<file path="src/rtl/parity_frame_receiver.sv">
// Deserialises strobed start/data/parity/stop frames, checks parity, presents word on valid/ready.
// Latency: out_valid rises the cycle after the stop-bit strobe; a good frame arriving while the output is held is dropped with an overrun pulse.
module parity_frame_receiver #(
    parameter int DATA_W     = 8,
    parameter bit PARITY_ODD = 1'b0
) (
    input  logic              clk,
    input  logic              rst,
    input  logic              bit_en,
    input  logic              ser_in,
    output logic [DATA_W-1:0] data_out,
    output logic              par_err,
    output logic              out_valid,
    input  logic              out_ready,
    output logic              frame_err,
    output logic              overrun
);

    typedef enum logic [1:0] {IDLE, DATA, PARITY, STOP} state_t;

    localparam int CW = (DATA_W > 1) ? $clog2(DATA_W) : 1;
    localparam logic [CW-1:0] LAST = CW'(DATA_W - 1);

    state_t            state;
    state_t            state_nxt;
    logic [CW-1:0]     cnt;
    logic [DATA_W-1:0] shreg;
    logic [DATA_W-1:0] shreg_nxt;
    logic              acc;
    logic              perr_q;

    logic start_frm;
    logic shift_bit;
    logic latch_par;
    logic load_word;
    logic drop_word;
    logic bad_stop;

    // New bit enters at the MSB so the first-received bit lands in bit 0.
    assign shreg_nxt = DATA_W'({ser_in, shreg} >> 1);

    always_ff @(posedge clk) begin
        if (rst) state <= IDLE;
        else     state <= state_nxt;
    end

    always_comb begin
        state_nxt = state;
        if (bit_en) begin
            case (state)
                IDLE:    if (!ser_in) state_nxt = DATA;
                DATA:    if (cnt == LAST) state_nxt = PARITY;
                PARITY:  state_nxt = STOP;
                STOP:    state_nxt = IDLE;
                default: state_nxt = IDLE;
            endcase
        end
    end

    always_comb begin
        start_frm = 1'b0;
        shift_bit = 1'b0;
        latch_par = 1'b0;
        load_word = 1'b0;
        drop_word = 1'b0;
        bad_stop  = 1'b0;
        if (bit_en) begin
            case (state)
                IDLE:   start_frm = !ser_in;
                DATA:   shift_bit = 1'b1;
                PARITY: latch_par = 1'b1;
                STOP: begin
                    // The output register counts as free if it is being drained this very cycle.
                    if (!ser_in)                       bad_stop  = 1'b1;
                    else if (!out_valid || out_ready)  load_word = 1'b1;
                    else                               drop_word = 1'b1;
                end
                default: ;
            endcase
        end
    end

    always_ff @(posedge clk) begin
        if (rst) begin
            cnt       <= '0;
            shreg     <= '0;
            acc       <= 1'b0;
            perr_q    <= 1'b0;
            data_out  <= '0;
            par_err   <= 1'b0;
            out_valid <= 1'b0;
            frame_err <= 1'b0;
            overrun   <= 1'b0;
        end else begin
            frame_err <= bad_stop;
            overrun   <= drop_word;
            if (start_frm) begin
                cnt <= '0;
                acc <= 1'b0;
            end
            if (shift_bit) begin
                shreg <= shreg_nxt;
                acc   <= acc ^ ser_in;
                cnt   <= cnt + 1'b1;
            end
            if (latch_par) perr_q <= acc ^ ser_in ^ PARITY_ODD;
            if (load_word) begin
                data_out  <= shreg;
                par_err   <= perr_q;
                out_valid <= 1'b1;
            end else if (out_valid && out_ready) begin
                out_valid <= 1'b0;
            end
        end
    end

endmodule

</file>
<file path="config.mk">
export PLATFORM = asap7
export DESIGN_NAME = parity_frame_receiver
export DESIGN_NICKNAME = d
export VERILOG_FILES = /design/src/rtl/parity_frame_receiver.sv
export SDC_FILE = /design/constraint.sdc
export NUM_CORES = 1
export LEC_CHECK = 0
export BUFFER_PORTS_ARGS = -buffer_cell BUFx4_ASAP7_75t_R
export CAP_MARGIN = 10
export CORE_UTILIZATION = 57
export CORNER = BC
export DETAILED_ROUTE_END_ITERATION = 7
export PLACE_DENSITY = 0.9
export SYNTH_ARGS = -nofsm -noshare
export SYNTH_HDL_FRONTEND = slang
export SYNTH_SLANG_ARGS = --single-unit
</file>
<file path="constraint.sdc">
# times in ps, capacitances in fF
create_clock -name clk -period 170 [get_ports clk]
set_clock_uncertainty 15 [all_clocks]
set_input_delay 34 -clock clk [delete_from_list [all_inputs] [get_ports clk]]
set_output_delay 34 -clock clk [all_outputs]
set_load 10 [all_outputs]
</file>
<file path="asap7_excerpts/config.mk">
# From asap7/config.mk (excerpt)
# A value set with ?= is a default, which the design's own settings replace.
export DONT_USE_CELLS          = *x1p*_ASAP7* *xp*_ASAP7*
export DONT_USE_CELLS          += SDF* ICG*
export PLACE_DENSITY ?= 0.60
export MIN_ROUTING_LAYER       ?= M2
export MIN_CLK_ROUTING_LAYER   ?= M4
export MAX_ROUTING_LAYER       ?= M7
</file>
<file path="asap7_excerpts/tech.lef">
# From asap7/lef/asap7_tech_1x_201209.lef (excerpt)
LAYER M1
  TYPE ROUTING ;
  DIRECTION VERTICAL ;
  PITCH 0.036 ;
  WIDTH 0.018 ;
END M1
LAYER M2
  TYPE ROUTING ;
  DIRECTION HORIZONTAL ;
  WIDTH 0.018 ;
  PITCH 0.045 0.036 ;
END M2
LAYER M3
  TYPE ROUTING ;
  DIRECTION VERTICAL ;
  PITCH 0.036 ;
  WIDTH 0.018 ;
END M3
LAYER M4
  TYPE ROUTING ;
  DIRECTION HORIZONTAL ;
  PITCH 0.048 ;
  WIDTH 0.024 ;
END M4
LAYER M5
  TYPE ROUTING ;
  DIRECTION VERTICAL ;
  PITCH 0.048 ;
  WIDTH 0.024 ;
END M5
LAYER M6
  TYPE ROUTING ;
  DIRECTION HORIZONTAL ;
  PITCH 0.064 ;
  WIDTH 0.032 ;
END M6
LAYER M7
  TYPE ROUTING ;
  DIRECTION VERTICAL ;
  PITCH 0.064 ;
  WIDTH 0.032 ;
  TYPE ROUTING ;
  DIRECTION VERTICAL ;
END M7
# From asap7/lef/asap7sc7p5t_28_R_1x_220121a.lef (excerpt)
SITE asap7sc7p5t
  CLASS CORE ;
  SIZE 0.054 BY 0.270 ;
END asap7sc7p5t
</file>
<file path="asap7_excerpts/setRC.tcl">
# From asap7/setRC.tcl (excerpt)
# kohm/um and fF/um, for estimates until the routed wires are extracted.
set_layer_rc -layer M2 -resistance 4.62311E-02 -capacitance 1.84542E-01
set_layer_rc -layer M3 -resistance 3.63251E-02 -capacitance 1.53955E-01
set_layer_rc -layer M4 -resistance 2.03083E-02 -capacitance 1.89434E-01
set_layer_rc -layer M5 -resistance 1.93005E-02 -capacitance 1.71593E-01
set_layer_rc -layer M6 -resistance 1.18619E-02 -capacitance 1.76146E-01
set_layer_rc -layer M7 -resistance 1.25311E-02 -capacitance 1.47030E-01
set_wire_rc -signal -resistance 3.23151E-02 -capacitance 1.73323E-01
set_wire_rc -clock -resistance 5.13971E-02 -capacitance 1.44549E-01
</file>
<file path="asap7_excerpts/cells.lib">
/* Parts of the Liberty data used for synthesis and timing (excerpt, values as in the source). It
   holds, for a selection of cell families, the type with the most instances after synthesis of the
   first run. Some cells of the worst setup path after synthesis of the first run are included.
   Delay tables are given for some arcs of that path, cut to the rows and columns near its slews and
   loads. Further tables are examples, with their first few index points only. Units and nominal
   conditions, the same in each file, are given once. Everything else is left out. */
/* asap7/lib/NLDM/asap7sc7p5t_AO_RVT_FF_nldm_211120.lib.gz */
library (asap7sc7p5t_AO_RVT_FF_nldm_211120) {
  delay_model : table_lookup;
  capacitive_load_unit (1,ff);
  leakage_power_unit : "1pW";
  time_unit : "1ps";
  voltage_unit : "1V";
  nom_temperature : 0;
  nom_voltage : 0.77;
  operating_conditions (PVT_0P77V_0C) {
    process : 1;
    temperature : 0;
    voltage : 0.77;
  }
  cell (AOI211x1_ASAP7_75t_R) {
    area : 0.17496;
    leakage_power () {
      value : 49.4074;
    }
    pin (Y) {
      direction : output;
      function : "(!A1 * !B * !C) + (!A2 * !B * !C)";
    }
    pin (A1) {
      direction : input;
      capacitance : 0.91577;
    }
    pin (A2) {
      direction : input;
      capacitance : 0.997;
    }
    pin (B) {
      direction : input;
      capacitance : 0.975073;
    }
    pin (C) {
      direction : input;
      capacitance : 1.05968;
    }
  }
}
/* asap7/lib/NLDM/asap7sc7p5t_INVBUF_RVT_FF_nldm_220122.lib.gz */
library (asap7sc7p5t_INVBUF_RVT_FF_nldm_211120) {
  lu_table_template (delay_template_7x7_x1) {
    variable_1 : input_net_transition;
    variable_2 : total_output_net_capacitance;
  }
  cell (BUFx3_ASAP7_75t_R) {
    area : 0.08748;
    pin (Y) {
      direction : output;
      function : "A";
      timing () {
        related_pin : "A";
        timing_sense : positive_unate;
        timing_type : combinational;
        cell_fall (delay_template_7x7_x1) {
          index_1 ("5, 10, 20");
          index_2 ("5.76, 11.52");
          values ( \
            "16.5021, 21.2998", \
            "18.1104, 22.91", \
            "21.196, 26.0084" \
          );
        }
      }
    }
    pin (A) {
      direction : input;
      capacitance : 0.693513;
    }
  }
  cell (INVx1_ASAP7_75t_R) {
    area : 0.04374;
    leakage_power () {
      value : 32.6162;
    }
    pin (Y) {
      direction : output;
      function : "!A";
    }
    pin (A) {
      direction : input;
      capacitance : 0.683716;
    }
  }
  cell (INVx2_ASAP7_75t_R) {
    area : 0.05832;
    pin (Y) {
      direction : output;
      function : "!A";
      timing () {
        related_pin : "A";
        timing_sense : negative_unate;
        timing_type : combinational;
        cell_rise (delay_template_7x7_x1) {
          index_1 ("10, 20, 40");
          index_2 ("1.44, 2.88");
          values ( \
            "6.27745, 8.52927", \
            "8.25895, 11.2629", \
            "10.978, 14.9511" \
          );
        }
      }
    }
    pin (A) {
      direction : input;
      capacitance : 1.32045;
    }
  }
}
/* asap7/lib/NLDM/asap7sc7p5t_OA_RVT_FF_nldm_211120.lib.gz */
library (asap7sc7p5t_OA_RVT_FF_nldm_211120) {
  cell (OA21x2_ASAP7_75t_R) {
    area : 0.10206;
    leakage_power () {
      value : 118.393;
    }
    pin (Y) {
      direction : output;
      function : "(A1 * B) + (A2 * B)";
    }
    pin (A1) {
      direction : input;
      capacitance : 0.618357;
    }
    pin (A2) {
      direction : input;
      capacitance : 0.64849;
    }
    pin (B) {
      direction : input;
      capacitance : 0.636321;
    }
  }
}
/* asap7/lib/NLDM/asap7sc7p5t_SIMPLE_RVT_FF_nldm_211120.lib.gz */
library (asap7sc7p5t_SIMPLE_RVT_FF_nldm_250407) {
  lu_table_template (delay_template_7x7) {
    variable_1 : input_net_transition;
    variable_2 : total_output_net_capacitance;
  }
  cell (AND4x1_ASAP7_75t_R) {
    area : 0.10206;
    cell_leakage_power : 60.849;
    leakage_power () {
      value : 60.849;
    }
    pin (Y) {
      direction : output;
      function : "(A * B * C * D)";
      timing () {
        related_pin : "A";
        timing_sense : positive_unate;
        timing_type : combinational;
        cell_rise (delay_template_7x7) {
          index_1 ("10, 20");
          index_2 ("0.72, 1.44, 2.88");
          values ( \
            "20.1919, 23.0759, 27.9072", \
            "22.7831, 25.654, 30.4707" \
          );
        }
      }
    }
    pin (A) {
      direction : input;
      capacitance : 0.65759;
    }
    pin (B) {
      direction : input;
      capacitance : 0.613859;
    }
    pin (C) {
      direction : input;
      capacitance : 0.612111;
    }
    pin (D) {
      direction : input;
      capacitance : 0.630056;
    }
  }
}
/* asap7/lib/NLDM/asap7sc7p5t_SEQ_RVT_FF_nldm_220123.lib */
library (asap7sc7p5t_SEQ_RVT_FF_nldm_220123) {
  lu_table_template (delay_template_7x7) {
    variable_1 : input_net_transition;
    variable_2 : total_output_net_capacitance;
  }
  power_lut_template (passive_power_template_7x1) {
    variable_1 : input_transition_time;
  }
  cell (DFFHQNx1_ASAP7_75t_R) {
    area : 0.2916;
    leakage_power () {
      value : 150.698;
    }
    pin (QN) {
      direction : output;
      function : "IQN";
      timing () {
        related_pin : "CLK";
        timing_sense : non_unate;
        timing_type : rising_edge;
        cell_fall (delay_template_7x7) {
          index_1 ("5, 10");
          index_2 ("0.72, 1.44");
          values ( \
            "32.221, 35.789", \
            "33.746, 37.3171" \
          );
        }
      }
    }
    pin (CLK) {
      direction : input;
      capacitance : 0.52201;
      internal_power () {
        when : "(!D * !QN)";
        fall_power (passive_power_template_7x1) {
          index_1 ("5, 10, 20");
          values ( \
            "0.729938, 0.724046, 0.718802" \
          );
        }
      }
    }
    pin (D) {
      direction : input;
      capacitance : 0.62135;
    }
    ff (IQN,IQNN) {
      clocked_on : "CLK";
      next_state : "!D";
    }
  }
}
</file>
* After elaboration in Yosys (flattened, before gate mapping)
Cells that the tools add are included.
** Storage, ports and cells
- Register bits :: 27
- Output and inout port bits :: 12
- Word-level logic and storage cells :: 52
** Cells by class
- Add/subtract/negate cells :: 1
- Equal/unequal tests :: 6
- Muxes and demuxes :: 21
- Bitwise operators :: 4
- Reduce and logical (&&, ||, !) cells :: 10
** Operators by type and width (count)
- two-way mux 1 bit :: 16
- one-hot mux 2 bit (4 select lines) :: 1
- two-way mux 3 bit :: 2
- equality test 2 bit (second input constant) :: 2
- two-way mux 2 bit :: 2
- inequality test 2 bit (second input constant) :: 2
- nonzero test 2 bit :: 2
- OR reduction 4 bit :: 1
- adder 3 x 1 -> 3 bit (second input constant) :: 1
- equality test 3 bit (second input constant) :: 1
- inverter 1 bit :: 3
- AND reduction 3 bit :: 1
- OR reduction 3 bit :: 1
- equality test 2 x 1 -> 1 bit (second input constant) :: 1
- logical NOT 1 bit :: 2
- logical NOT 2 bit :: 1
- logical AND 1 bit :: 1
- logical OR 1 bit :: 1
- XOR 1 bit :: 1

* Depth between registers and ports, before layout
Gate-level depths: netlist of the first run.
- Depth after elaboration :: 7
- Mapped depth :: 5
- Depth with buffers taken out :: 3

* Worst setup path after synthesis of the first run
Ideal clock, no wire load.
- Path type :: register to register
- Start point :: reg state[1]
- End point :: reg out_valid
- Setup time :: 15.1 ps
- Data arrival time :: 124.2 ps
- Required time :: 139.9 ps
- Setup slack :: 15.7 ps
- Cell stages (with the launch flop) :: 6
- Clock period less this slack :: 154.3 ps
- Path through :: DFFHQNx1 > BUFx3 > INVx2 > AND4x1 > BUFx3 > OA21x2
** Between the ends
- Longest elaborated chain between the ends :: 4
- Elaborated cells on any way between the ends :: 5
- Classes of those cells :: eq/ne (1); mux (3); reduce/logical (1)
** Ends and longest elaborated chain
- from (decl) :: RTL line 24 : state_t state;
- from (signal assigned) :: RTL line 44 : else state <= state_nxt;
- equality test 2 bit * :: RTL line 68 : case (state)
- two-way mux 1 bit * :: RTL line 68
- two-way mux 1 bit * :: RTL line 67 : if (bit_en) begin
- two-way mux 1 bit / nonzero test 2 bit (equally long branches)
- to (signal assigned) :: RTL line 91 : out_valid <= 1'b0;
- to (signal assigned) :: RTL line 110 : out_valid <= 1'b1;
- to (signal assigned) :: RTL line 112 : out_valid <= 1'b0;
- to (decl) :: RTL line 13 : output logic out_valid,
Mark *: on every way between the ends. The rest lies on a longest branch, timed or not.
A chain may end at the register's enable or synchronous reset.

* Final worst setup path of the first run
- Start point :: reg out_valid
- End point :: out out_valid
No word-level cell between the ends.

* Use of the excerpt's cells after synthesis of the first run
** Cells by type
- DFFHQNx1 :: count 27, total area 7.873 um^2
- INVx1 :: count 20, total area 0.875 um^2
- AND4x1 :: count 12, total area 1.225 um^2
- OA21x2 :: count 11, total area 1.123 um^2
- AOI211x1 :: count 10, total area 1.750 um^2
- BUFx3 :: count 4, total area 0.350 um^2
- INVx2 :: count 1, total area 0.058 um^2
- types not in the excerpt (18) :: count 47, total area 5.730 um^2
- total :: count 132, total area 18.983 um^2

* Cell delays on the worst setup path before layout of the first run
Ideal clock, no wire load.
** Start of the path
- Path type :: register to register
- Launch clock arrival :: 0.0 ps
** Arc by arc
- DFFHQNx1 :: pins CLK -> QN, edges rise -> fall, input slew 0.0 ps, output load 0.69 fF, arc delay 30.6 ps, arrival at the output 30.6 ps
- BUFx3 :: pins A -> Y, edges fall -> fall, input slew 12.7 ps, output load 7.59 fF, arc delay 20.5 ps, arrival at the output 51.0 ps
- INVx2 :: pins A -> Y, edges fall -> rise, input slew 15.8 ps, output load 2.62 fF, arc delay 9.6 ps, arrival at the output 60.7 ps
- AND4x1 :: pins A -> Y, edges rise -> rise, input slew 11.7 ps, output load 1.31 fF, arc delay 23.0 ps, arrival at the output 83.6 ps
- BUFx3 :: pins A -> Y, edges rise -> rise, input slew 14.0 ps, output load 8.96 fF, arc delay 21.7 ps, arrival at the output 105.3 ps
- OA21x2 :: pins A1 -> Y, edges rise -> rise, input slew 21.0 ps, output load 0.62 fF, arc delay 18.9 ps, arrival at the output 124.2 ps
** At the end point
- Data arrival time :: 124.2 ps
- Required time :: 139.9 ps
- Setup slack :: 15.7 ps

==> metrics.md, run 1 <==
| Metric | Value |
|---|---|
| Outcome | `finished clean` |
| Initial DRC count | `33` |
| GR Util All Layers | `6.481%` |
| Total die area | `60.37 um2` |
| Final hold vios | `0` |
| Fill cells | `around 160` |
| Critical path, cell by cell | `BUFx3 > INVx2 > BUFx6f` |
| RSZ-0062 raised after global routing | `yes` |
| Num rows | `21` |
| Slew headroom | `roughly four fifths` |
| Worst setup EP type | `output pin` |
| M3 Track Usage GR | `a little over an eighth` |
| Port buffer count | `16` |
| Die Span X | `7.770 um` |
| Max Cap Violations | `0` |
| Flops & latches, synth | `27` |
| Fin. max-slew vios | `0` |
| Grt M4 use | `roughly 1.9%` |
| IR drop worst, VDD | `~0.019 V` |
| CP required | `between 100 and 150 ps` |
| Fmax | `around 5900 MHz` |
| WS Path Type | `flip-flop to output pin` |
| First-pass GRT wire length | `511 um` |
| H-tree depth | `1` |
| GPL Wtd Cong | `around 0.5` |
| Clock Latency Late Sink | `a little under 40 ps` |
| Crit path max-delay cell type | `DFFHQNx1` |
| CTS tree | `built` |
| Vias in the first global route | `approximately 1200` |
| Post-DR wirelength/cell | `approximately 1.5 um` |
| Layout area overhead | `21.66%` |
| Vias | `1262` |
| Final Critical Period | `169.8 ps` |
| Nets@finish | `around 160` |
| CP max stage delay | `approximately 44 ps` |
| Seq/Total Area, Yosys | `between 40% and 50%` |
| WHS | `between 1 and 1.5 ps` |
| Post-route setup slack | `between 0.2 and 0.25 ps` |
| Setup violations, final | `0` |
| DRC errors left | `0` |
| Ys Warns | `1` |
| Synth unique cells | `25` |
| Synth top area share | `around two fifths` |
| Max FO, Critical Path | `2` |
| Vias per cell | `6.310` |
| Placeable Area | `around 32 um2` |
| Critical Path Start Type | `flip-flop` |
| Post-place setup slack | `approximately 4.4 ps` |
| Dominant cells by area after synthesis | `DFFHQNx1 41%, AOI221x1 9.7%, AOI211x1 9.2%` |
| Area of the mapped netlist | `between 15 and 20 um2` |
| Measured slew at the worst slew-check pin | `between 60 and 70 ps` |
| Antenna diodes | `0` |
| Clock-pin slew on the worst setup and hold paths | `between 30 and 40 ps` |
| Leakage | `0.01448 uW` |
| Post-DP HPWL | `between 200 and 250 um` |
| CTS sink count | `27` |
| Mean post-synth cell area | `between 0.1 and 0.15 um2` |
| Boundary Pins | `17` |
| Final wirelength | `just over 300 um` |
| Final worst-path cycle share | `between 90% and 100%` |
| Reg area | `7.888 um2` |
| GRT M2 Usage | `14.10%` |
| Initial Util | `58.49%` |
| Layout Utilization | `71.16%` |
| Gate Count Post-Synth | `~130` |
| Pwr/cell area | `between 20000 and 25000 nW/um2` |
| Multi-input gate area | `around 9.0 um2` |
| Share of layout cells above drive strength 1 | `between 30% and 40%` |
| Num CTS Buffers | `3` |
| Post-route ant nets | `0` |
| Worst EP arrival | `~120 ps` |
| Largest net degree at the start of global routing | `20` |
| Post-Syn Nets | `137` |
| Leading area contributor after synthesis | `DFFHQNx1` |
| Gr busiest metal | `M2` |
| Clock root buffer master | `BUFx2` |
| Gr ovfl total | `0` |
| CTS Buffer Depth | `2` |
| DRT Pass-1 Iters | `3` |
| Worst min path class | `input pin to flip-flop` |
| Die height | `7.770 um` |
[kinds of logic after synthesis]
group	Yosys count	share of synthesized area, %
and+or+nand+nor	28	14.82
AOI/OAI and AO/OA	40	30.65
buffers and inverters	35	11.37
DFF	27	41.47
xor gates and xnor gates	2	1.690
[final cells by class]
class	count	area share [%]
multi-input combinational	70	38.76
sequential	27	34.15
timing repair buffer	36	14.84
tap	42	5.303
inverter	21	4.104
clock buffer	4	2.841
[metal layers]
| layer | part of all wire (%) | vias to the layer above | routed length [um] |
|---|---|---|---|
| M6 | 0 | 0 | 0 |
| M3 | 51 | 50 | 156 |
| M7 | 0 | - | 0 |
| M4 | 6.6 | 11 | 20 |
| M1 | - | 526 | - |
| M5 | 2.0 | 0 | 6 |
| M2 | 40 | 675 | 121 |
[power breakdown]
group          switching, uW  total [uW]  internal, uW
registers               4.95         251           246
clock network           76.8         180           103
logic                   26.3        47.7          21.4
total                    108         478           370
[per-stage QoR]
stage | instance area, um2 | setup TNS [ps] | instances | power (uW)
floorplan | 18.98 | 0 | 132 | 300.4
detailed placement | 21.49 | 0 | 186 | 306.9
CTS | 22.45 | 0 | 193 | 478.5
finish | 23.09 | 0 | 200 | 478.0
global route | 23.09 | -6.655 | 200 | 486.4
global placement | 21.49 | 0 | 186 | 305.8
[path summary, 6_finish.rpt]
check	slack (ps)	endpoint	start	cells past startpoint
max	0.2	out_valid	out_valid	3
min	1	overrun	out_ready	3
max reg2reg	5	data_out[5]	out_valid	5
min reg2reg	28	shreg[0]	shreg[0]	1
[sequential cells by signal, indices dropped and copies added, names as in the netlist]
| name | flops |
|---|---|
| frame_err | 1 |
| par_err | 1 |
| state | 2 |
| acc | 1 |
| perr_q | 1 |
| shreg | 8 |
| cnt | 3 |
| overrun | 1 |
| out_valid | 1 |
| data_out | 8 |
[critical path: cells and delay by family, from the launching register on]
family | cells | cell delay, ps
flip-flops | 1 | 44
buffers and inverters | 3 | 38
[cell usage after synthesis]
| cell | n |
|---|---|
| OA22x2 | 1 |
| OR3x1 | 3 |
| BUFx2 | 8 |
| DFFHQNx1 | 27 |
| AND4x1 | 12 |
| INVx2 | 1 |
| XOR2x2 | 2 |
| AOI211x1 | 10 |
| BUFx3 | 4 |
| AND5x1 | 1 |
| INVx1 | 20 |
| OR2x2 | 1 |
| AND2x2 | 1 |
| AND3x1 | 2 |
| OA21x2 | 11 |
| OR5x1 | 3 |
| AOI21x1 | 3 |
| BUFx6f | 2 |
| AO21x1 | 3 |
| NOR2x2 | 1 |
| OR4x1 | 1 |
| OAI21x1 | 1 |
| AOI221x1 | 9 |
| NAND2x1 | 3 |
| OA211x2 | 2 |
[cell usage in the layout (no fill, tap or decap)]
cell,count
OA22x2,1
BUFx3,19
AO21x1,3
NOR2x2,1
AND4x1,12
AOI21x1,3
OA21x2,11
XOR2x2,2
AOI211x1,10
INVx1,19
AND2x2,1
NAND2x1,3
OAI21x1,1
AND3x1,2
AOI221x1,9
BUFx2,4
BUFx6f,1
BUFx4,14
OR5x1,3
OR3x1,3
BUFx24,1
OA211x2,2
OR2x2,1
INVx2,2
DFFHQNx2,1
BUFx4f,1
DFFHQNx1,26
AND5x1,1
OR4x1,1
[what timing repair did]
item	CTS	global route
setup endpoints to repair	1	15
gates resized for setup	3	2
hold buffers	1	0
gates cloned	0	0
hold endpoints to repair	1	0
setup buffers	2	7
Power figures use the tool's default switching activity.
==> inputs of run 2 (changes only) <==
ABC_AREA = 1   (was default)
CORE_UTILIZATION = 58   (was 57)
==> metrics.md, run 2 <==
| Metric | Value |
|---|---|
| Outcome | `finished clean` |
| H-tree depth | `1 (unchanged)` |
| Vias per cell | `5.720 (-9.3%)` |
| WHS | `4.983 ps (+3.529 ps)` |
| Worst Reg-to-Reg Cells | `5 (unchanged)` |
| WS Path Type | `flip-flop to output pin` |
| Ys async rst share | `0% (unchanged)` |
| Clock power frac | `34.3% (-3.3 points)` |
| CP bufs+invs | `2 (-1)` |
| Final wirelength | `296 um (-2.6%)` |
| Fin. max-slew vios | `0 (unchanged)` |
| Worst R2R End | `data_out[3]` |
| Initial Util | `61.42% (+2.9 points)` |
| Port buffer count | `16 (unchanged)` |
| Reg2Reg Setup Slack | `8 ps (+3 ps)` |
| M2 wire length | `110 um (-9.1%)` |
| Final hold vios | `0 (unchanged)` |
| Placeable Area | `33.37 um2 (+2.8%)` |
| Dominant cells by area after synthesis | `DFFHQNx1 38%, AOI21x1 13%, OAI21x1 7.4%` |
| Setup violations, final | `0 (unchanged)` |
| M3 wire len | `153 um (-1.9%)` |
| Commonest non-fill, non-tap cell in the layout | `INVx1` |
| Registers with the most flip-flops | `data_out x8, shreg x8, cnt x3` |
| Vias | `1247 (-1.2%)` |
| Synth top area share | `38.41% (-3.1 points)` |
| Int Power | `389.0 uW (+5.1%)` |
| Synth unique cells | `24 (-4.0%)` |
| Final Critical Period | `167.9 ps (-1.853 ps)` |
| Sw frac | `26.57% (+4.0 points)` |
| Crit path max-delay cell type | `DFFHQNx1` |
| CTS tree | `built` |
| Die height | `7.945 um (+2.3%)` |
| Max Cap Violations | `0 (unchanged)` |
| CP required | `121 ps (about the same)` |
| GPL Wtd Cong | `0.4582 (-8.2%)` |
| Max FO, Critical Path | `3 (+1)` |
| Combinational share of power | `16.1% (+6.1 points)` |
| Final worst-path cycle share | `98.78% (-1.1 points)` |
| Clock root buffer master | `BUFx2` |
| Top cells by count, synth | `29 x INVx1, 27 x DFFHQNx1, 23 x AOI21x1` |
| Gr ovfl total | `0 (unchanged)` |
| Vias in the first global route | `1265 (+7.0%)` |
| Clock Latency Late Sink | `39 ps (about the same)` |
| Ys Warns | `1 (unchanged)` |
| IR drop worst, VDD | `0.01503 V (-21%)` |
| Critical R2R Launch | `state[1]` |
| Gate Count Post-Synth | `153 (+16%)` |
| Antenna diodes | `0 (unchanged)` |
| Most frequent cells in the layout | `29 x INVx1, 26 x DFFHQNx1, 23 x AOI21x1` |
| Post-DR wirelength/cell | `1.358 um (-11%)` |
| Main synth FF type | `DFFHQNx1` |
| Measured slew at the worst slew-check pin | `46.40 ps (-18.52 ps)` |
| First-pass GRT wire length | `529 um (+3.5%)` |
| DRC errors left | `0 (unchanged)` |
| Worst EP arrival | `119 ps (-2 ps)` |
| Count leader, synth | `INVx1` |
| Post-route ant nets | `0 (unchanged)` |
| Nets@finish | `182 (+11%)` |
| Placed cell count | `210 (+13%)` |
| GR Util All Layers | `6.570% (+0.089 points)` |
| M4 WL | `22 um (+10%)` |
| Pwr/cell area | `22160 nW/um2 (+7.0%)` |
| Mean post-synth cell area | `0.1340 um2 (-6.8%)` |
| Flops & latches, synth | `27 (unchanged)` |
| Crit-path leading delay family | `flip-flops` |
| Fmax | `5955 MHz (+1.1%)` |
| Net Sw Power | `140.8 uW (+30%)` |
| CTS sink count | `27 (unchanged)` |
| Num CTS Buffers | `3 (unchanged)` |
| Num rows | `21 (unchanged)` |
| Critical Path Start Type | `flip-flop` |
| Area of the mapped netlist | `20.50 um2 (+8.0%)` |
| Flop pwr share | `49.6% (-2.8 points)` |
| Leakage | `0.01471 uW (+1.6%)` |
| Crit. Startpoint | `out_valid` |
| Slew headroom | `85.50% (+5.8 points)` |
| Seq/Total Area, Yosys | `38.41% (-3.1 points)` |
| Crit path depth | `2 (-1)` |
| Critical path, cell by cell | `INVx1 > BUFx6f` |
| Largest net degree at the start of global routing | `17 (-15%)` |
| Worst setup EP type | `output pin` |
| Initial DRC count | `67 (+100%)` |
| Clock-pin slew on the worst setup and hold paths | `37 ps (+3 ps)` |
| Leading area contributor after synthesis | `DFFHQNx1` |
| Final cell count without fillers | `218 (+9.0%)` |
| Layout area overhead | `16.65%` |
| Fin area | `23.91 um2 (+3.5%)` |
| Post-DP HPWL | `225.1 um (-1.4%)` |
| Total die area | `63.12 um2 (+4.6%)` |
| DRT Pass-1 Iters | `2 (-1)` |
| Cell Area, Placed | `22.74 um2 (+5.8%)` |
| Setup TNS | `0 ps (unchanged)` |
| Design Power | `529.8 uW (+11%)` |
| RSZ-0062 raised after global routing | `yes` |
| CTS Buffer Depth | `2 (unchanged)` |
| Boundary Pins | `17 (unchanged)` |
| Post-Syn Nets | `158 (+15%)` |
| CP max stage delay | `49 ps (+5 ps)` |
| Share of layout cells above drive strength 1 | `25.00% (-14 points)` |
| Worst min path class | `input pin to flip-flop` |
| Worst Setup EP | `out_valid` |
| Die Span X | `7.945 um (+2.3%)` |
run 2: cell count changes in the layout (fill, tap and decap cells not counted), sizes merged, moves of 10 or more:
cell	before	now
INV	21	32
BUF	40	30
OAI21	1	13
AOI21	3	23
AOI211	10	0
AND4	12	1
run 2: worst register-to-register path: cells and delay by family (launching register included):
kind            cells  stage delay [ps]
flops               1               57
simple gates        2               38
buf+inv             1               22
compound gates      2               19
run 2: area by class of cell:
type | count | area (um2)
Inverter | 32 | 1.545
Fill cell | 141 | 9.462
Tap cell | 42 | 1.225
Clock buffer | 4 | 0.6561
Timing Repair Buffer | 26 | 2.712
Multi-Input combinational cell | 87 | 9.885
Sequential cell | 27 | 7.888
run 2: cells by family (layout without fill, tap and decap cells):
kind of cell	count (synthesis)	count (layout)	synth area share [%]
compound gates	49	49	26.17
buf+inv	39	62	13.37
simple gates	35	35	19.70
flops	27	27	38.41
xor+xnor	3	3	2.347
run 2: timing repair:
item,4_1_cts,5_1_grt
setup buffers,0,1
hold buffers,3,0
endpoints found under the setup margin,1,12
hold endpoints to repair,5,0
resized for setup,1,8
pin swaps,0,1
run 2: through the flow:
stage	utilization, %	setup WS (ps)
floorplan	-	10.57
global placement	68.15	11.24
detailed placement	68.15	7.613
CTS	70.82	0.6278
global route	71.65	-1.484
finish	71.65	2.076
run 2: worst min path at each step:
stage | start | slack (ps) | cells past startpoint | to
global placement | shreg[0] | 21 | 1 | shreg[0]
CTS | ser_in | 5 | 3 | frame_err
floorplan | shreg[0] | 20 | 1 | shreg[0]
global route | ser_in | 6 | 3 | frame_err
finish | ser_in | 5 | 3 | frame_err
detailed placement | shreg[0] | 22 | 1 | shreg[0]
run 2: power by group through the flow:
| stage | logic (uW) | clock network [uW] | registers [uW] |
|---|---|---|---|
| CTS | 84.2 | 183 | 262 |
| global placement | 80.6 | 0 | 271 |
| global route | 89.4 | 188 | 263 |
| floorplan | 84.0 | 0 | 269 |
| finish | 85.5 | 182 | 263 |
| detailed placement | 82.0 | 0 | 272 |
run 2: layer usage:
| metal | vias up | share of wire, % | GRT usage (%) |
|---|---|---|---|
| M1 | 530 | - | - |
| M2 | 666 | 37 | 13.97 |
| M3 | 40 | 52 | 14.29 |
| M4 | 11 | 7.4 | 1.776 |
| M5 | 0 | 3.4 | 1.771 |
| M6 | 0 | 0 | 0 |
| M7 | - | 0 | 0 |
==> inputs of run 3 (changes only) <==
CELL_PAD_IN_SITES_DETAIL_PLACEMENT = 0   (was default)
CELL_PAD_IN_SITES_GLOBAL_PLACEMENT = 1   (was default)
CORE_UTILIZATION = 46   (was 58)
==> metrics.md, run 3 (same netlist as run 2, synthesis figures left out) <==
| Metric | Value |
|---|---|
| Multi-input gate area | `9.885 um2 (unchanged)` |
| CTS tree | `built` |
| Largest net degree at the start of global routing | `17 (unchanged)` |
| Leakage | `0.01490 uW (+1.3%)` |
| Num CTS Buffers | `3 (unchanged)` |
| Measured slew at the worst slew-check pin | `47.04 ps (+0.6342 ps)` |
| GR Util All Layers | `4.821% (-1.7 points)` |
| Fin. max-slew vios | `0 (unchanged)` |
| Sw frac | `26.23% (-0.34 points)` |
| CP required | `121 ps (about the same)` |
| CP max stage delay | `40 ps (-9 ps)` |
| WS Path Type | `flip-flop to output pin` |
| Fin area | `24.14 um2 (+0.98%)` |
| GPL Wtd Cong | `0.4883 (+6.6%)` |
| Max Cap Violations | `0 (unchanged)` |
| Boundary Pins | `17 (unchanged)` |
| Clock Latency Late Sink | `38 ps (about the same)` |
| Cell Area, Placed | `23.04 um2 (+1.3%)` |
| Most frequent cells in the layout | `29 x INVx1, 27 x DFFHQNx1, 23 x AOI21x1` |
| Clock root buffer master | `BUFx2` |
| Share of layout cells above drive strength 1 | `24.43% (-0.57 points)` |
| Int Power | `389.0 uW (about the same)` |
| H-tree depth | `1 (unchanged)` |
| Outcome | `finished clean` |
| Initial DRC count | `32 (-52%)` |
| Fill cells | `239 (+70%)` |
| Vias in the first global route | `1231 (-2.7%)` |
| Crit path max-delay cell type | `DFFHQNx1` |
| Port buffer count | `16 (unchanged)` |
| Final worst-path cycle share | `96.33% (-2.4 points)` |
| Placeable Area | `43.04 um2 (+29%)` |
| Final hold vios | `0 (unchanged)` |
| Post-DR wirelength/cell | `1.192 um (-12%)` |
| Post-DP HPWL | `217 um (-3.6%)` |
| Vias | `1178 (-5.5%)` |
| Worst EP arrival | `115 ps (-4 ps)` |
| Final wirelength | `267 um (-9.8%)` |
| DRT Pass-1 Iters | `2 (unchanged)` |
| Initial Util | `47.63% (-14 points)` |
| Slew headroom | `85.30% (-0.20 points)` |
| Post-route ant nets | `0 (unchanged)` |
| Critical Path Start Type | `flip-flop` |
| Commonest non-fill, non-tap cell in the layout | `INVx1` |
| Worst min path class | `input pin to flip-flop` |
| DRC errors left | `0 (unchanged)` |
| Antenna diodes | `0 (unchanged)` |
| CP bufs+invs | `2 (unchanged)` |
| Reg area | `7.873 um2 (-0.18%)` |
| Critical path, cell by cell | `INVx1 > BUFx4f` |
| Setup violations, final | `0 (unchanged)` |
| Total die area | `75.26 um2 (+19%)` |
| Pwr/cell area | `21840 nW/um2 (-1.4%)` |
| Fmax | `6106 MHz (+2.5%)` |
| Layout Utilization | `56.10% (-16 points)` |
| Worst setup EP type | `output pin` |
| CTS Buffer Depth | `2 (unchanged)` |
| Combinational share of power | `16.0% (about the same)` |
| CTS sink count | `27 (unchanged)` |
| IR drop worst, VDD | `0.004661 V (-69%)` |
| Vias per cell | `5.259 (-8.1%)` |
| RSZ-0062 raised after global routing | `no` |
| Clock-pin slew on the worst setup and hold paths | `36 ps (about the same)` |
| Registers with the most flip-flops | `data_out x8, shreg x8, cnt x3` |
| Num rows | `24 (+14%)` |
| Die height | `8.675 um (+9.2%)` |
| First-pass GRT wire length | `497 um (-6.0%)` |
| Crit-path leading delay family | `flip-flops` |
| Net Sw Power | `138.3 uW (-1.7%)` |
| Die Span X | `8.675 um (+9.2%)` |
| Gr ovfl total | `0 (unchanged)` |
| Final Critical Period | `163.8 ps (-4.163 ps)` |
| Setup TNS | `0 ps (unchanged)` |
| Nets@finish | `182 (unchanged)` |
| Layout area overhead | `17.78%` |
| Flop pwr share | `49.8% (+0.2 points)` |
| Max FO, Critical Path | `2 (-1)` |
| Clock power frac | `34.2% (about the same)` |
## run 3: changes by cell type in the layout (fill, tap and decap cells not counted)
cell      change
BUFx4f        +4
BUFx4         -3
BUFx3         -1
DFFHQNx1      +1
DFFHQNx2      -1
## run 3: path summary, 6_finish.rpt
check,from,end,slack [ps],depth (start not counted)
worst max register to register,state[1],data_out[3],7,5
worst min register to register,shreg[0],shreg[0],23,1
worst max-delay path,data_out[1],data_out[1],6,2
worst min-delay path,ser_in,frame_err,6,3
## run 3: routing by layer
layer | up-vias | share of wire, % | routed length, um | GRT usage [%]
M1 | 530 | - | - | -
M2 | 604 | 41 | 110 | 10.50
M3 | 31 | 52 | 138 | 10.01
M4 | 13 | 4.5 | 12 | 1.513
M5 | 0 | 1.9 | 5 | 1.244
M6 | 0 | 0 | 0 | 0
M7 | - | 0 | 0 | 0
## run 3: stage by stage
stage                     total power, uW  cells  hold WS (ps)  setup slack (ps)
final                               527.4    224         5.756             6.239
after global placement              353.9    216         21.06             14.16
after CTS                           529.8    223       0.04480             2.021
after global routing                540.1    224         6.476             1.789
after detailed placement            355.2    216         21.74             11.61
after floorplan                     353.5    153         20.13             10.57
## run 3: power by group through the flow
stage	clock [uW]	sequential, uW	combinational (uW)
2_1_floorplan	0	269	84.0
3_3_place_gp	0	272	82.3
3_5_place_dp	0	272	83.2
4_1_cts	182	263	84.6
5_1_grt	188	263	88.7
6_report	180	263	84.5
## run 3: final cells by class
type / instances / share of cell area [%]
inverters: 32 / 6.401
repair buffers: 26 / 11.53
clock buffers: 4 / 2.717
multi-input cells: 87 / 40.94
well taps: 48 / 5.797
flip-flops and latches: 27 / 32.61
## run 3: what timing repair did
action,4_1_cts,5_1_grt
resized for setup,0,10
setup buffers,1,0
endpoints found under the setup margin,1,10
hold buffers,2,1
hold endpoints to repair,3,1
## run 3: worst min-delay path: stages
cell and delay, ps:
BUFx4 19, INVx1 8, AND4x1 12
